===== src/rtl/serial_adder_ctrl.sv =====
// Controller for a bit-serial adder around an external one-bit full-adder cell.
// Shifts the operands LSB-first into the cell and collects its sum and carry.
module serial_adder_ctrl #(
  parameter int WIDTH = 8
) (
  input  logic             clk,
  input  logic             rst,
  input  logic             in_valid,
  output logic             in_ready,
  input  logic [WIDTH-1:0] op_a,
  input  logic [WIDTH-1:0] op_b,
  input  logic             cin,
  output logic             fa_a,
  output logic             fa_b,
  output logic             fa_c,
  input  logic             fa_s,
  input  logic             fa_cout,
  output logic             out_valid,
  input  logic             out_ready,
  output logic [WIDTH-1:0] sum,
  output logic             carry_out
);

  localparam int CW = (WIDTH > 1) ? $clog2(WIDTH) : 1;
  localparam logic [CW-1:0] CNT_LAST = CW'(WIDTH - 1);

  typedef enum logic [1:0] {
    IDLE,
    RUN,
    DONE
  } state_t;

  state_t           state, state_nx;
  logic [WIDTH-1:0] a_sh, b_sh, sum_sh;
  logic             carry_q;
  logic [CW-1:0]    cnt;
  logic             accept;

  always_ff @(posedge clk or posedge rst) begin
    if (rst) state <= IDLE;
    else     state <= state_nx;
  end

  always_comb begin
    state_nx  = state;
    in_ready  = 1'b0;
    out_valid = 1'b0;
    fa_a      = 1'b0;
    fa_b      = 1'b0;
    fa_c      = 1'b0;
    sum       = '0;
    carry_out = 1'b0;
    accept    = 1'b0;
    case (state)
      IDLE: begin
        in_ready = ~rst;
        accept   = in_valid & ~rst;
        if (accept) state_nx = RUN;
      end
      RUN: begin
        fa_a = a_sh[0];
        fa_b = b_sh[0];
        fa_c = carry_q;
        if (cnt == CNT_LAST) state_nx = DONE;
      end
      DONE: begin
        out_valid = 1'b1;
        sum       = sum_sh;
        carry_out = carry_q;
        if (out_ready) state_nx = IDLE;
      end
      default: state_nx = IDLE;
    endcase
  end

  // sum_sh is deliberately not cleared on accept; every bit is overwritten during RUN.
  always_ff @(posedge clk or posedge rst) begin
    if (rst) begin
      a_sh    <= '0;
      b_sh    <= '0;
      sum_sh  <= '0;
      carry_q <= 1'b0;
      cnt     <= '0;
    end else if (accept) begin
      a_sh    <= op_a;
      b_sh    <= op_b;
      carry_q <= cin;
      cnt     <= '0;
    end else if (state == RUN) begin
      sum_sh  <= {fa_s, sum_sh[WIDTH-1:1]};
      carry_q <= fa_cout;
      a_sh    <= {1'b0, a_sh[WIDTH-1:1]};
      b_sh    <= {1'b0, b_sh[WIDTH-1:1]};
      cnt     <= cnt + 1'b1;
    end
  end

endmodule


===== config.mk =====
export PLATFORM = ihp-sg13g2
export DESIGN_NAME = serial_adder_ctrl
export DESIGN_NICKNAME = d
export VERILOG_FILES = /design/src/rtl/serial_adder_ctrl.sv
export SDC_FILE = /design/constraint.sdc
export NUM_CORES = 1
export LEC_CHECK = 0
export ABC_AREA = 1
export BUFFER_PORTS_ARGS = -buffer_cell sg13g2_buf_2
export CAP_MARGIN = 15
export CORE_MARGIN = 22
export CORE_UTILIZATION = 49
export CTS_CLUSTER_SIZE = 7
export DETAILED_ROUTE_END_ITERATION = 10
export GPL_TIMING_DRIVEN = 0
export PLACE_DENSITY = 0.8
export SYNTH_ARGS = -nofsm -noshare
export SYNTH_HDL_FRONTEND = slang
export SYNTH_SLANG_ARGS = --single-unit

===== constraint.sdc =====
create_clock -name clk -period 0.9 [get_ports clk]
set_clock_uncertainty 0.15 [all_clocks]
set_input_delay 0.045 -clock clk [delete_from_list [all_inputs] [get_ports clk]]
set_output_delay 0.045 -clock clk [all_outputs]
set_load 0.01 [all_outputs]

===== ihp-sg13g2_excerpts/config.mk =====
# From ihp-sg13g2/config.mk (excerpt)
# A value set with ?= is a default, which the design's own settings replace.
export DONT_USE_CELLS += \
sg13g2_lgcp_1 \
sg13g2_sighold \
sg13g2_slgcp_1 \
sg13g2_dfrbp_2
export IO_PLACER_V ?= Metal2
export IO_PLACER_H ?= Metal3
export CORE_MARGIN ?= 17.5
export PLACE_DENSITY ?= 0.65
export MIN_ROUTING_LAYER    ?= Metal2
export MAX_ROUTING_LAYER    ?= Metal5

===== ihp-sg13g2_excerpts/tech.lef =====
# From ihp-sg13g2/lef/sg13g2_tech.lef (excerpt)
LAYER Metal1
  TYPE ROUTING ;
  DIRECTION HORIZONTAL ;
  PITCH 0.42 ;
  WIDTH 0.16 ;
END Metal1
LAYER Metal2
  TYPE ROUTING ;
  DIRECTION VERTICAL ;
  PITCH 0.48 ;
  WIDTH 0.20 ;
END Metal2
LAYER Metal3
  TYPE ROUTING ;
  DIRECTION HORIZONTAL ;
  PITCH 0.42 ;
  WIDTH 0.20 ;
END Metal3
LAYER Metal4
  TYPE ROUTING ;
  DIRECTION VERTICAL ;
  PITCH 0.48 ;
  WIDTH 0.20 ;
END Metal4
LAYER Metal5
  TYPE ROUTING ;
  DIRECTION HORIZONTAL ;
  PITCH 0.42 ;
  WIDTH 0.20 ;
END Metal5
# From ihp-sg13g2/lef/sg13g2_stdcell.lef (excerpt)
SITE CoreSite
  CLASS CORE ;
  SIZE 0.48 BY 3.78 ;
END CoreSite

===== ihp-sg13g2_excerpts/setRC.tcl =====
# From ihp-sg13g2/setRC.tcl (excerpt)
# Resistance in kohm and capacitance in pF, per um of wire. Final timing uses extracted values instead.
set_layer_rc -layer Metal2 -resistance 2.53519E-03 -capacitance 1.69121E-04
set_layer_rc -layer Metal3 -resistance 1.54329E-03 -capacitance 1.82832E-04
set_layer_rc -layer Metal4 -resistance 6.31424E-04 -capacitance 1.66454E-04
set_layer_rc -layer Metal5 -resistance 6.84051E-04 -capacitance 8.57431E-05
set_wire_rc -signal -resistance 2.07259E-03 -capacitance 1.73072E-04
set_wire_rc -clock -resistance 2.48603E-03 -capacitance 1.44812E-04

===== ihp-sg13g2_excerpts/cells.lib =====
/* An excerpt, not the whole library; the values are those that the flow read. Cells: for some kinds
   of gate, the type with the most total area after synthesis of run 1. Some cells of the worst
   setup path after synthesis of run 1 are included. Delay tables are given for some arcs of that
   path, cut to the rows and columns near its slews and loads. The other tables are samples, cut to
   their first index points. Everything else is left out. */
/* ihp-sg13g2/lib/sg13g2_stdcell_typ_1p20V_25C.lib */
library (sg13g2_stdcell_typ_1p20V_25C) {
  delay_model : table_lookup;
  capacitive_load_unit (1,pf);
  leakage_power_unit : "1pW";
  time_unit : "1ns";
  voltage_unit : "1V";
  nom_temperature : 25;
  nom_voltage : 1.2;
  operating_conditions (sg13g2_stdcell_typ_1p20V_25C) {
    process : 1;
    temperature : 25;
    voltage : 1.2;
  }
  power_lut_template (POWER_7x7ds1) {
    variable_1 : input_transition_time;
    variable_2 : total_output_net_capacitance;
  }
  lu_table_template (TIMING_DELAY_7x7ds1) {
    variable_1 : input_net_transition;
    variable_2 : total_output_net_capacitance;
  }
  power_lut_template (passive_POWER_7x1ds1) {
    variable_1 : input_transition_time;
  }
  cell (sg13g2_dfrbpq_1) {
    area : 48.9888;
    cell_leakage_power : 510.516;
    pin (Q) {
      direction : "output";
      function : "IQ";
      max_capacitance : 0.3;
      timing () {
        related_pin : "CLK";
        timing_sense : non_unate;
        timing_type : rising_edge;
        cell_rise (TIMING_DELAY_7x7ds1) {
          index_1 ("0.0186, 0.0966");
          index_2 ("0.001, 0.0234");
          values ( \
            "0.156312, 0.221556", \
            "0.193883, 0.259702" \
          );
        }
      }
    }
    pin (CLK) {
      direction : "input";
      capacitance : 0.00276968;
      internal_power () {
        rise_power (passive_POWER_7x1ds1) {
          index_1 ("0.0186, 0.0966");
          values ( \
            "0.0110468, 0.0106605" \
          );
        }
      }
    }
    pin (D) {
      direction : "input";
      capacitance : 0.00141962;
    }
    pin (RESET_B) {
      direction : "input";
      capacitance : 0.00508666;
    }
    ff (IQ,IQN) {
      clear : "RESET_B'";
      clocked_on : "CLK";
      next_state : "D";
    }
  }
  cell (sg13g2_inv_1) {
    area : 5.4432;
    pin (Y) {
      direction : "output";
      function : "!(A)";
      max_capacitance : 0.3;
      timing () {
        related_pin : "A";
        timing_sense : negative_unate;
        timing_type : combinational;
        cell_fall (TIMING_DELAY_7x7ds1) {
          index_1 ("0.0186, 0.0966, 0.174");
          index_2 ("0.001, 0.0234, 0.039");
          values ( \
            "0.0198838, 0.0721482, 0.106608", \
            "0.0396842, 0.11785, 0.155482", \
            "0.0504068, 0.151895, 0.196172" \
          );
        }
      }
    }
    pin (A) {
      direction : "input";
      capacitance : 0.00286745;
    }
  }
  cell (sg13g2_nand2_1) {
    area : 7.2576;
    cell_leakage_power : 81.2456;
    pin (Y) {
      direction : "output";
      function : "!(A*B)";
      max_capacitance : 0.3;
      internal_power () {
        related_pin : "B";
        rise_power (POWER_7x7ds1) {
          index_1 ("0.0186, 0.0966");
          index_2 ("0.001, 0.0234");
          values ( \
            "0.00191815, 0.00206323", \
            "0.00176814, 0.00192937" \
          );
        }
      }
    }
    pin (A) {
      direction : "input";
      capacitance : 0.00288593;
    }
    pin (B) {
      direction : "input";
      capacitance : 0.00297812;
    }
  }
  cell (sg13g2_nor2_1) {
    area : 7.2576;
    pin (Y) {
      direction : "output";
      function : "!(A+B)";
      max_capacitance : 0.3;
      timing () {
        related_pin : "B";
        timing_sense : negative_unate;
        timing_type : combinational;
        cell_rise (TIMING_DELAY_7x7ds1) {
          index_1 ("0.0186, 0.0966, 0.174");
          index_2 ("0.001, 0.0234");
          values ( \
            "0.0354437, 0.167884", \
            "0.0583183, 0.203188", \
            "0.0706742, 0.236449" \
          );
        }
      }
    }
    pin (A) {
      direction : "input";
      capacitance : 0.00304068;
    }
    pin (B) {
      direction : "input";
      capacitance : 0.00291906;
    }
  }
  cell (sg13g2_nor2b_1) {
    area : 9.072;
    cell_leakage_power : 130.258;
    pin (Y) {
      direction : "output";
      function : "!(A+!B_N)";
      max_capacitance : 0.3;
    }
    pin (A) {
      direction : "input";
      capacitance : 0.00292348;
    }
    pin (B_N) {
      direction : "input";
      capacitance : 0.00226593;
    }
  }
  cell (sg13g2_o21ai_1) {
    area : 9.072;
    pin (Y) {
      direction : "output";
      function : "!((A1+A2)*B1)";
      max_capacitance : 0.3;
      timing () {
        related_pin : "A2";
        timing_sense : negative_unate;
        timing_type : combinational;
        cell_rise (TIMING_DELAY_7x7ds1) {
          index_1 ("0.0966, 0.174");
          index_2 ("0.001, 0.0234, 0.039");
          values ( \
            "0.0878974, 0.251992, 0.359716", \
            "0.108542, 0.286795, 0.394957" \
          );
        }
      }
    }
    pin (A1) {
      direction : "input";
      capacitance : 0.00337155;
    }
    pin (A2) {
      direction : "input";
      capacitance : 0.0033406;
    }
    pin (B1) {
      direction : "input";
      capacitance : 0.00320963;
    }
  }
}

# The excerpt's cells in the synthesized netlist of run 1
# synth_cell_usage
cell,n,total_area_um2
dfrbpq_1,30,1469.7
nand2_1,46,333.8
nor2b_1,25,226.8
nor2_1,13,94.3
o21ai_1,10,90.7
inv_1,16,87.1
types not in the excerpt (9),44,491.7
total,184,2794.2

# Cell delays on the worst setup path before layout of run 1
# Ideal clock, no wire load.
# synth_launch
kind,register -> register
launch_clk_at_ns,0.0000
# synth_arcs
cell,pins,edges,input_slew_ns,fanout,load_cap_pF,arc_delay_ns
dfrbpq_1,CLK to Q,rise to rise,0.0000,4,0.0174,0.1950
inv_1,A to Y,rise to fall,0.0801,2,0.0057,0.0507
nor2_1,B to Y,fall to rise,0.0354,2,0.0129,0.1123
inv_1,A to Y,rise to fall,0.1256,10,0.0288,0.1444
o21ai_1,A2 to Y,fall to rise,0.1106,1,0.0014,0.0947
# synth_path_end
arrival_time_ns,0.5971
required_time_ns,0.6195
path_slack_ns,0.0224

==> flow_summary.ini, run 1 <==
[grt]
grt_max_degree = 9
grt-ovfl-total = 0
gr-usage-all-layers_pct = 6.622
grt_antenna_before_repair = 0
grt_pass1_vias = 1459
grt_pass1_wl_um = 10000

[outcome]
status = finished, violations left
violations = negative setup slack

[critical_path]
cp-start-kind = register
critPathCaptureType = register
cp.arrival_ns = 1.08
cp_data_required_time_ns = 0.84
rr_endpoint = sum_sh[7]
path_class = register to register
timing.rr.start = state[0]
ff2ff_path_depth = 8
r2r_slack_ns = -0.24
worst-path-max-fanout = 7

[final_layout]
final_area_um2 = 4376
area_delta_synth_final_pct = 56.62
final_layout_size_suffix_gt1_share_pct = 37.80
finalNetCount = 314
antenna_cells = 0

[worst_hold_path]
hp-class = input port to async pin

[placement]
postPlaceCellArea_um2 = 3231
io_buffer_count = 36
dpl.hpwl_um = 4067
place.gp.congestion = 0.5153

[clock_tree]
cts_tree = built
htreeDepth = 3
clk_pin_slew_ns = 0.04
root_buffer = buf_4
clock-sinks = 30
cts_inserted_buffers = 9
clk_latency_ns = 0.22
cts.path.max_buffers = 2

[timing]
hold_slack_ns = 0.04392
finalHoldViolations = 0
maxSlewHeadroom_pct = 89.54
fin_crit_sh_pct = 126.4
setup_ws_ns = -0.2377
finalSetupViolCount = 44
clock.fmax_ghz = 0.8789
worst_pin_slew_ns = 0.2623
fin_crit_ns = 1.138
rsz0062_at_grt = yes
fanout_violations = 0
slew_violations = 0

[pwr]
power.leakage_nw = 113.7
cellPowerDensity_nw_per_um2 = 1488
ir_drop_mv = 9.098

[floorplan]
start_util_pct = 51.63
dieArea_um2 = 14280
core_um2 = 5412
rows = 19
pin_count = 37
die_w_um = 119.5
die_h_um = 119.5
n_tap_cell = 0

[detailed_routing]
vias_per_cell = 5.285
wl_per_cell_um = 24.11
post-route-drc-count = 0
vias = 1538
drt_iter0_markers = 107
first_pass_iters = 4
wl_um = 7016
ant_nets = 0

[synthesis]
syn_nets = 207
yosysSeqAreaShare_pct = 52.60
synthCells = 184
synth.avg_cell_area_um2 = 15.19
netlist_area_um2 = 2794
yosysUniqueCellTypes = 15
yosys_warnings = 1
ys_ff_latch = 30

[flow_run]
max-cap-violations = 0
-- through the flow --
stage                     instances  TNS (ns)  power, W  utilization (%)  setup WS, ns
after global placement          220   -0.6040  0.004218            57.69      -0.07015
after global routing            291    -9.864  0.006801            80.86       -0.2859
after detailed placement        235    -10.16  0.004353            59.71       -0.4536
after CTS                       287    -5.105  0.005860            76.13       -0.1968
final                           291    -7.939  0.006511            80.86       -0.2377
after floorplan                 184         0  0.003864                -       0.02242
-- critical path, cell delays in order, from the launching register on --
cell      delay, ns
dfrbpq_2       0.20
buf_1          0.10
inv_1          0.05
nor2_2         0.10
buf_2          0.13
buf_8          0.09
buf_1          0.08
nand2_1        0.06
o21ai_1        0.04
-- placed cells by master (no fill, tap or decap), types with 12 or more instances in the layout --
master / instances
nor2b_2: 13
nor2b_1: 20
nor2_2: 12
dlygate4sd3_1: 20
dfrbpq_1: 28
buf_4: 13
nand2_1: 44
inv_1: 14
buf_8: 13
buf_1: 21
nand3_1: 17
buf_2: 41
-- kinds of logic (layout without fill, tap and decap cells) --
kind of cell | count (synthesis) | after routing | synth area share [%]
simple gates | 117 | 117 | 35.45
flops | 30 | 30 | 52.60
buf+inv | 25 | 132 | 8.052
compound gates | 12 | 12 | 3.896
-- synth_stat cells (all sizes together) --
library cell	instances	share of area, %
inv	16	3.1
o21ai	10	3.2
dfrbpq	30	53
nor3	4	1.3
nand2	47	12
a21oi	2	0.65
nor2b	33	12
buf	9	4.9
nor2	16	4.5
nand3	17	5.5
-- worst max-delay path by stage --
stage          startpoint        end  cells past startpoint
5_1_grt          state[1]     sum[2]                      7
6_report         state[0]  sum_sh[7]                      8
4_1_cts          state[1]       fa_b                      7
3_3_place_gp     state[1]    b_sh[6]                      6
2_1_floorplan    state[1]   state[1]                      4
3_5_place_dp     state[1]    carry_q                      8
-- registers in the layout (all words and copies together), names as in the netlist --
| signal | flops |
|---|---|
| a_sh | 8 |
| b_sh | 8 |
| carry_q | 1 |
| cnt | 3 |
| state | 2 |
| sum_sh | 8 |
-- power by group --
group	switching (W)	total [W]	internal, W
logic	0.00124	0.00299	0.00176
clock network	0.000322	0.000693	0.000371
registers	0.000206	0.00283	0.00262
total	0.00177	0.00651	0.00475
-- per-layer routing --
| metal | vias to the layer above | wire length, um | GRT usage [%] |
|---|---|---|---|
| Metal1 | 811 | - | - |
| Metal4 | 0 | 307 | 0 |
| Metal3 | 33 | 2732 | 8.622 |
| Metal2 | 694 | 3976 | 19.29 |
| Metal5 | - | 0 | 0 |
-- repair_timing --
action / 4_1_cts / 5_1_grt
endpoints found under the setup margin: 41 / 44
gates resized for setup: 46 / 32
gates cloned: 0 / 0
setup buffers: 22 / 6
endpoints found under the hold margin: 19 / 0
pin swaps: 4 / 6
hold buffers: 20 / 0
-- final cells by class --
class,instances,area (um2)
Multi-Input combinational cell,129,1179
Clock inverter,2,10.89
Buffer,8,190.5
Timing Repair Buffer,97,1297
Clock buffer,9,130.6
Sequential cell,30,1473
Inverter,16,94.35
Fill cell,198,1036
No activity file was read; power rests on OpenSTA's default activity.
==> run 2: changes to the inputs <==
- CORE_UTILIZATION: 49 -> 58
- CTS_CLUSTER_SIZE: 7 -> 5
- PLACE_DENSITY: 0.8 -> 0.89
- clock period: 0.9 -> 1.48 ns (I/O delays scaled with it)
==> run 2 against run 1 <==
The run now ends clean. Fmax is 18% lower. First-iteration DRC count is 28% lower. Design area is 16% lower. Combinational power is 66% lower. Count of clock-buffer cells in the layout stayed put. Total power is 54% lower. Register-to-register slack better by 0.33 ns. Setup slack better by 0.33 ns. Sequential power is 40% lower. Critical path type unchanged. Largest cell class is now registers.
==> flow_summary.ini, run 2 (same netlist as run 1, synthesis figures left out) <==
[grt]
grt_pass1_wl_um = 9108
grt_pass1_vias = 1473
grt-ovfl-total = 0
grt_antenna_before_repair = 0
grt_max_degree = 9
gr-usage-all-layers_pct = 6.694

[final_layout]
final_cell_mix = buf_2, nand2_1, dfrbpq_1, nor2b_1, dlygate4sd3_1
finalNetCount = 289
antenna_cells = 0
final_util_pct = 77.85
layout.cells.non_filler = 266
reg_top3 = a_sh (8), b_sh (8), sum_sh (8)
final_layout_size_suffix_gt1_share_pct = 26.32
area_delta_synth_final_pct = 31.04
fillers = 196
final_common_cell = buf_2

[pwr]
cellPowerDensity_nw_per_um2 = 824.0
power.leakage_nw = 95.03
ir_drop_mv = 4.693

[clock_tree]
htreeDepth = 3
cts.path.max_buffers = 2
cts_inserted_buffers = 9
clock-sinks = 30
clk_latency_ns = 0.23
clk_pin_slew_ns = 0.05
cts_tree = built
root_buffer = buf_2
cts_setup_buffers = 0

[floorplan]
core_um2 = 4703
pin_count = 37
die_w_um = 113.4
start_util_pct = 59.41
n_tap_cell = 0
die_h_um = 113.4
dieArea_um2 = 12860
rows = 18

[critical_path]
worst-path-max-fanout = 8
path_class = register to register
cp-start-kind = register
path_delay_family = buffers and inverters
max_stage_delay_ns = 0.37
cp_data_required_time_ns = 1.44
critical_path.slowest_cell = dlygate4sd3_1
critPathCaptureType = register
timing.rr.start = state[0]
ff2ff_path_depth = 8
cp.arrival_ns = 1.35
path_depth = 8
critical_path.cell_chain = inv_1 > nor2_2 > buf_2 > buf_2 > nand2_1 > nor2b_1 > dlygate4sd3_1 > nand2_1
critical_path_buf_inv_count = 4
crit_path_start = state[0]

[timing]
clock.fmax_ghz = 0.7205
worst_pin_slew_ns = 0.2209
fin_crit_sh_pct = 93.78
slew_violations = 0
finalHoldViolations = 0
fin_crit_ns = 1.388
fanout_violations = 0
finalSetupViolCount = 0
maxSlewHeadroom_pct = 91.19
rsz0062_at_grt = no
finalSetupTns_ns = 0

[outcome]
status = completed

[detailed_routing]
wl_um = 5736
wl_per_cell_um = 21.56
first_pass_iters = 4
ant_nets = 0
vias = 1427
vias_per_cell = 5.365
post-route-drc-count = 0
drt_iter0_markers = 77

[worst_hold_path]
hp-class = input port to register
min_path_cells = 6
holdCritStartpoint = rst

[placement]
dpl.hpwl_um = 4084
placed_cells = 235
io_buffer_count = 36
place.gp.congestion = 0.5055

[flow_run]
max-cap-violations = 0
==> run 2: final cells by class <==
cell class / instances / area (um2) / area share [%]
sequential: 30 / 1471 / 40.19
inverter: 16 / 87.09 / 2.379
timing repair buffer: 71 / 772.9 / 21.11
buffer: 9 / 137.9 / 3.766
clock buffer: 9 / 81.65 / 2.230
clock inverter: 2 / 10.89 / 0.2973
multi-input combinational: 129 / 1100 / 30.03
==> run 2: repair_timing <==
| item | 4_1_cts | 5_1_grt |
|---|---|---|
| hold buffers | 20 | 0 |
| resized for setup | 2 | 3 |
| setup endpoints to repair | 1 | 2 |
| hold endpoints to repair | 19 | 0 |
==> run 2: final timing paths <==
kind / endpoint / slack [ns]
min in group asynchronous: sum_sh[0] / 0.27
min: a_sh[6] / 0.07
max: carry_q / 0.09
min reg2reg: cnt[1] / 0.14
max in group asynchronous: a_sh[1] / 0.83
max reg2reg: carry_q / 0.09
==> run 2: power by group <==
group	total (W)	internal [W]	switching (W)
sequential	0.00171	0.00159	0.000119
combinational	0.00101	0.000486	0.000529
clock	0.000297	0.000123	0.000174
total	0.00302	0.00219	0.000822
==> run 2: metrics by stage <==
| stage | setup WS (ns) | total power, W | hold slack, ns | cell area, um2 |
|---|---|---|---|---|
| CTS | 0.03869 | 0.003002 | 0.05738 | 3652 |
| global route | 0.02794 | 0.003182 | 0.08894 | 3661 |
| floorplan | 0.5298 | 0.002350 | 0.005179 | 2794 |
| global placement | 0.2560 | 0.002562 | 0.06564 | 3121 |
| finish | 0.09200 | 0.003017 | 0.06503 | 3661 |
| detailed placement | 0.1451 | 0.002653 | 0.06873 | 3230 |
==> run 2: worst reg2reg max path, delay by kind of cell (launching register included) <==
kind	cells	stage delay, ns
AND/OR/NAND/NOR	4	0.24
buffers and inverters	4	0.65
flip-flops	1	0.24
==> run 2: metal layers <==
layer   track usage, %  vias to the layer above  wire [um]
Metal1               -                      759          -
Metal5               0                        -          0
Metal2           19.01                      646       3324
Metal4               0                        0         84
Metal3           9.101                       22       2327
==> run 3: changes to the inputs <==
- ABC_AREA: 1 -> unset
- CORE_UTILIZATION: 58 -> 59
- CTS_CLUSTER_DIAMETER: unset -> 50
==> run 3 against run 2 <==
Non-clock buffer count rose by 2. Routed wire length rose by 16%. Via count rose by 7.5%. Die area rose by 3.3%. Clock power rose by 40%. Count of clock-buffer cells in the layout did not move. Area after synthesis rose by 7.3%. Critical endpoint is now fa_c. Largest cell class unchanged.
==> flow_summary.ini, run 3 <==
[final_layout]
final_cell_mix = buf_2, dfrbpq_1, buf_1, inv_1, nor2_1
antenna_cells = 0
fillers = 210
final_common_cell = buf_2
area_delta_synth_final_pct = 27.48
reg_top3 = a_sh (8), b_sh (8), sum_sh (8)
finalNetCount = 268
final_layout_size_suffix_gt1_share_pct = 26.12
final_util_pct = 79.05

[detailed_routing]
post-route-drc-count = 0
ant_nets = 0
vias_per_cell = 6.261
vias = 1534
wl_metal2_um = 3498
drt_iter0_markers = 99
route.metal3.wl_um = 2810
top_layer_used = Metal4
wl_per_cell_um = 27.13
first_pass_iters = 4
wl_um = 6647
wl_metal4_um = 338

[critical_path]
critPathCaptureType = primary output
max_stage_delay_ns = 0.20
critical_path_buf_inv_count = 5
cp.arrival_ns = 1.13
cp_data_required_time_ns = 1.26
path_delay_family = buffers and inverters
critical_path.cell_chain = buf_4 > buf_2 > nand2b_2 > buf_1 > buf_4 > nor2_1 > buf_2
path_class = register to primary output
cp-start-kind = register
worst-path-max-fanout = 8
critical_path.slowest_cell = dfrbpq_1

[clock_tree]
cts_tree = built
htreeDepth = 3
clock-sinks = 30
root_buffer = buf_4
clk_latency_ns = 0.21
cts.path.max_buffers = 2
cts_inserted_buffers = 9
clk_pin_slew_ns = 0.04

[timing]
finalHoldViolations = 0
maxSlewHeadroom_pct = 89.42
slew_violations = 0
clock.fmax_ghz = 0.7373
rsz0062_at_grt = no
fin_crit_sh_pct = 91.64
worst_pin_slew_ns = 0.2652
finalSetupTns_ns = 0
hold_slack_ns = 0.01136
finalSetupViolCount = 0
fin_crit_ns = 1.356
fanout_violations = 0

[synthesis]
synth_common_cells = dfrbpq_1, inv_1, nor2_1, or3_1
yosysMostFrequentCell = dfrbpq_1
yosysTopAreaCell = dfrbpq_1
yosysUniqueCellTypes = 25
synth.avg_cell_area_um2 = 18.06
ys_ff_latch = 30
synthTopCellsByArea = dfrbpq_1, a221oi_1, or3_1
yosysSeqAreaShare_pct = 49.03
synthCells = 166
netlist_area_um2 = 2997
syn_nets = 189
synth_top_area_share_pct = 49.03
yosys_warnings = 1
synth-main-ff-cell = dfrbpq_1

[pwr]
clockPowerShare_pct = 12.7
seq_power_share_pct = 52.6
p_sw_w = 0.0008474
intPower_w = 0.002428
power_frac_comb_pct = 34.7
p_total_w = 0.003276
switching_share_pct = 25.87
ir_drop_mv = 7.688
cellPowerDensity_nw_per_um2 = 857.2
power.leakage_nw = 91.27

[placement]
io_buffer_count = 35
place.gp.congestion = 0.5263
dpl.hpwl_um = 4857

[grt]
grt_pass1_vias = 1581
grt-ovfl-total = 0
gr-usage-all-layers_pct = 7.201
grt_pass1_wl_um = 10630
grt_max_degree = 9
grt_antenna_before_repair = 0

[floorplan]
rows = 18
die_h_um = 115.3
dieArea_um2 = 13290
die_w_um = 115.3
n_tap_cell = 0
start_util_pct = 62.01
core_um2 = 4834
pin_count = 37

[flow_run]
max-cap-violations = 0

[worst_hold_path]
hp-class = input port to register

[outcome]
status = completed
-- run 3: cell types whose count changed in the layout (fill, tap and decap cells not counted), moves of 8 or more --
cell / previous run / this run
nor2b_1: 25 / 2
or3_1: 0 / 16
nand2_1: 46 / 3
and2_1: 0 / 11
and3_1: 0 / 15
dlygate4sd3_1: 20 / 12
a221oi_1: 0 / 15
nand3_1: 17 / 3
nor2b_2: 8 / 0
mux2_1: 0 / 9
-- run 3: stage by stage --
step,setup WS (ns),area (um2),std cells
floorplan,0.4088,2997,166
global placement,0.2754,3315,201
detailed placement,0.007870,3446,219
CTS,0.02139,3810,245
global route,0.009023,3821,245
finish,0.1238,3821,245
-- run 3: final cells by class --
type / count / area, um2 / area share [%]
Clock inverter: 2 / 10.89 / 0.2849
Timing Repair Buffer: 68 / 682.2 / 17.85
Sequential cell: 30 / 1470 / 38.46
Buffer: 14 / 217.7 / 5.698
Clock buffer: 9 / 130.6 / 3.419
Multi-Input combinational cell: 104 / 1210 / 31.67
Inverter: 18 / 99.79 / 2.612
-- run 3: metal layers --
layer   global-route usage (%)  vias up
Metal1                       -      754
Metal2                   19.50      718
Metal3                   10.31       62
Metal4                  0.2464        0
Metal5                       0        -
-- run 3: kinds of logic (layout without fill, tap and decap cells) --
family	after synthesis	count (layout)	synth area share (%)
simple gates	72	72	24.94
buf+inv	32	111	10.59
flops	30	30	49.03
compound gates	22	22	9.504
mux	9	9	5.448
xor+xnor	1	1	0.4843
-- run 3: power by group through the flow --
| stage | combinational, W | sequential [W] | clock, W |
|---|---|---|---|
| 6_report | 0.00114 | 0.00172 | 0.000417 |
| 5_1_grt | 0.00124 | 0.00174 | 0.000454 |
| 4_1_cts | 0.00110 | 0.00172 | 0.000427 |
| 3_5_place_dp | 0.00106 | 0.00173 | 0 |
| 3_3_place_gp | 0.000955 | 0.00172 | 0 |
| 2_1_floorplan | 0.000768 | 0.00170 | 0 |
-- run 3: worst paths after layout --
| kind | depth (start not counted) | end | slack (ns) | startpoint |
|---|---|---|---|---|
| max in group asynchronous | 4 | a_sh[2] | 0.78 | rst |
| min | 3 | a_sh[3] | 0.01 | op_a[3] |
| max reg2reg | 7 | b_sh[6] | 0.14 | state[0] |
| min in group asynchronous | 3 | sum_sh[4] | 0.07 | rst |
| min reg2reg | 2 | b_sh[7] | 0.15 | b_sh[7] |
| max | 7 | fa_c | 0.12 | state[0] |
-- run 3: tightest hold or removal path, delay by kind of cell --
| kind | cells | cell delay, ns |
|---|---|---|
| buffers and inverters | 1 | 0.05 |
| AND/OR/NAND/NOR | 2 | 0.19 |
-- run 3: what timing repair did --
action / 4_1_cts / 5_1_grt
setup buffers: 3 / 0
gates resized for setup: 1 / 4
setup endpoints to repair: 8 / 14
pin swaps: 1 / 0
hold endpoints to repair: 11 / 0
hold buffers: 12 / 0
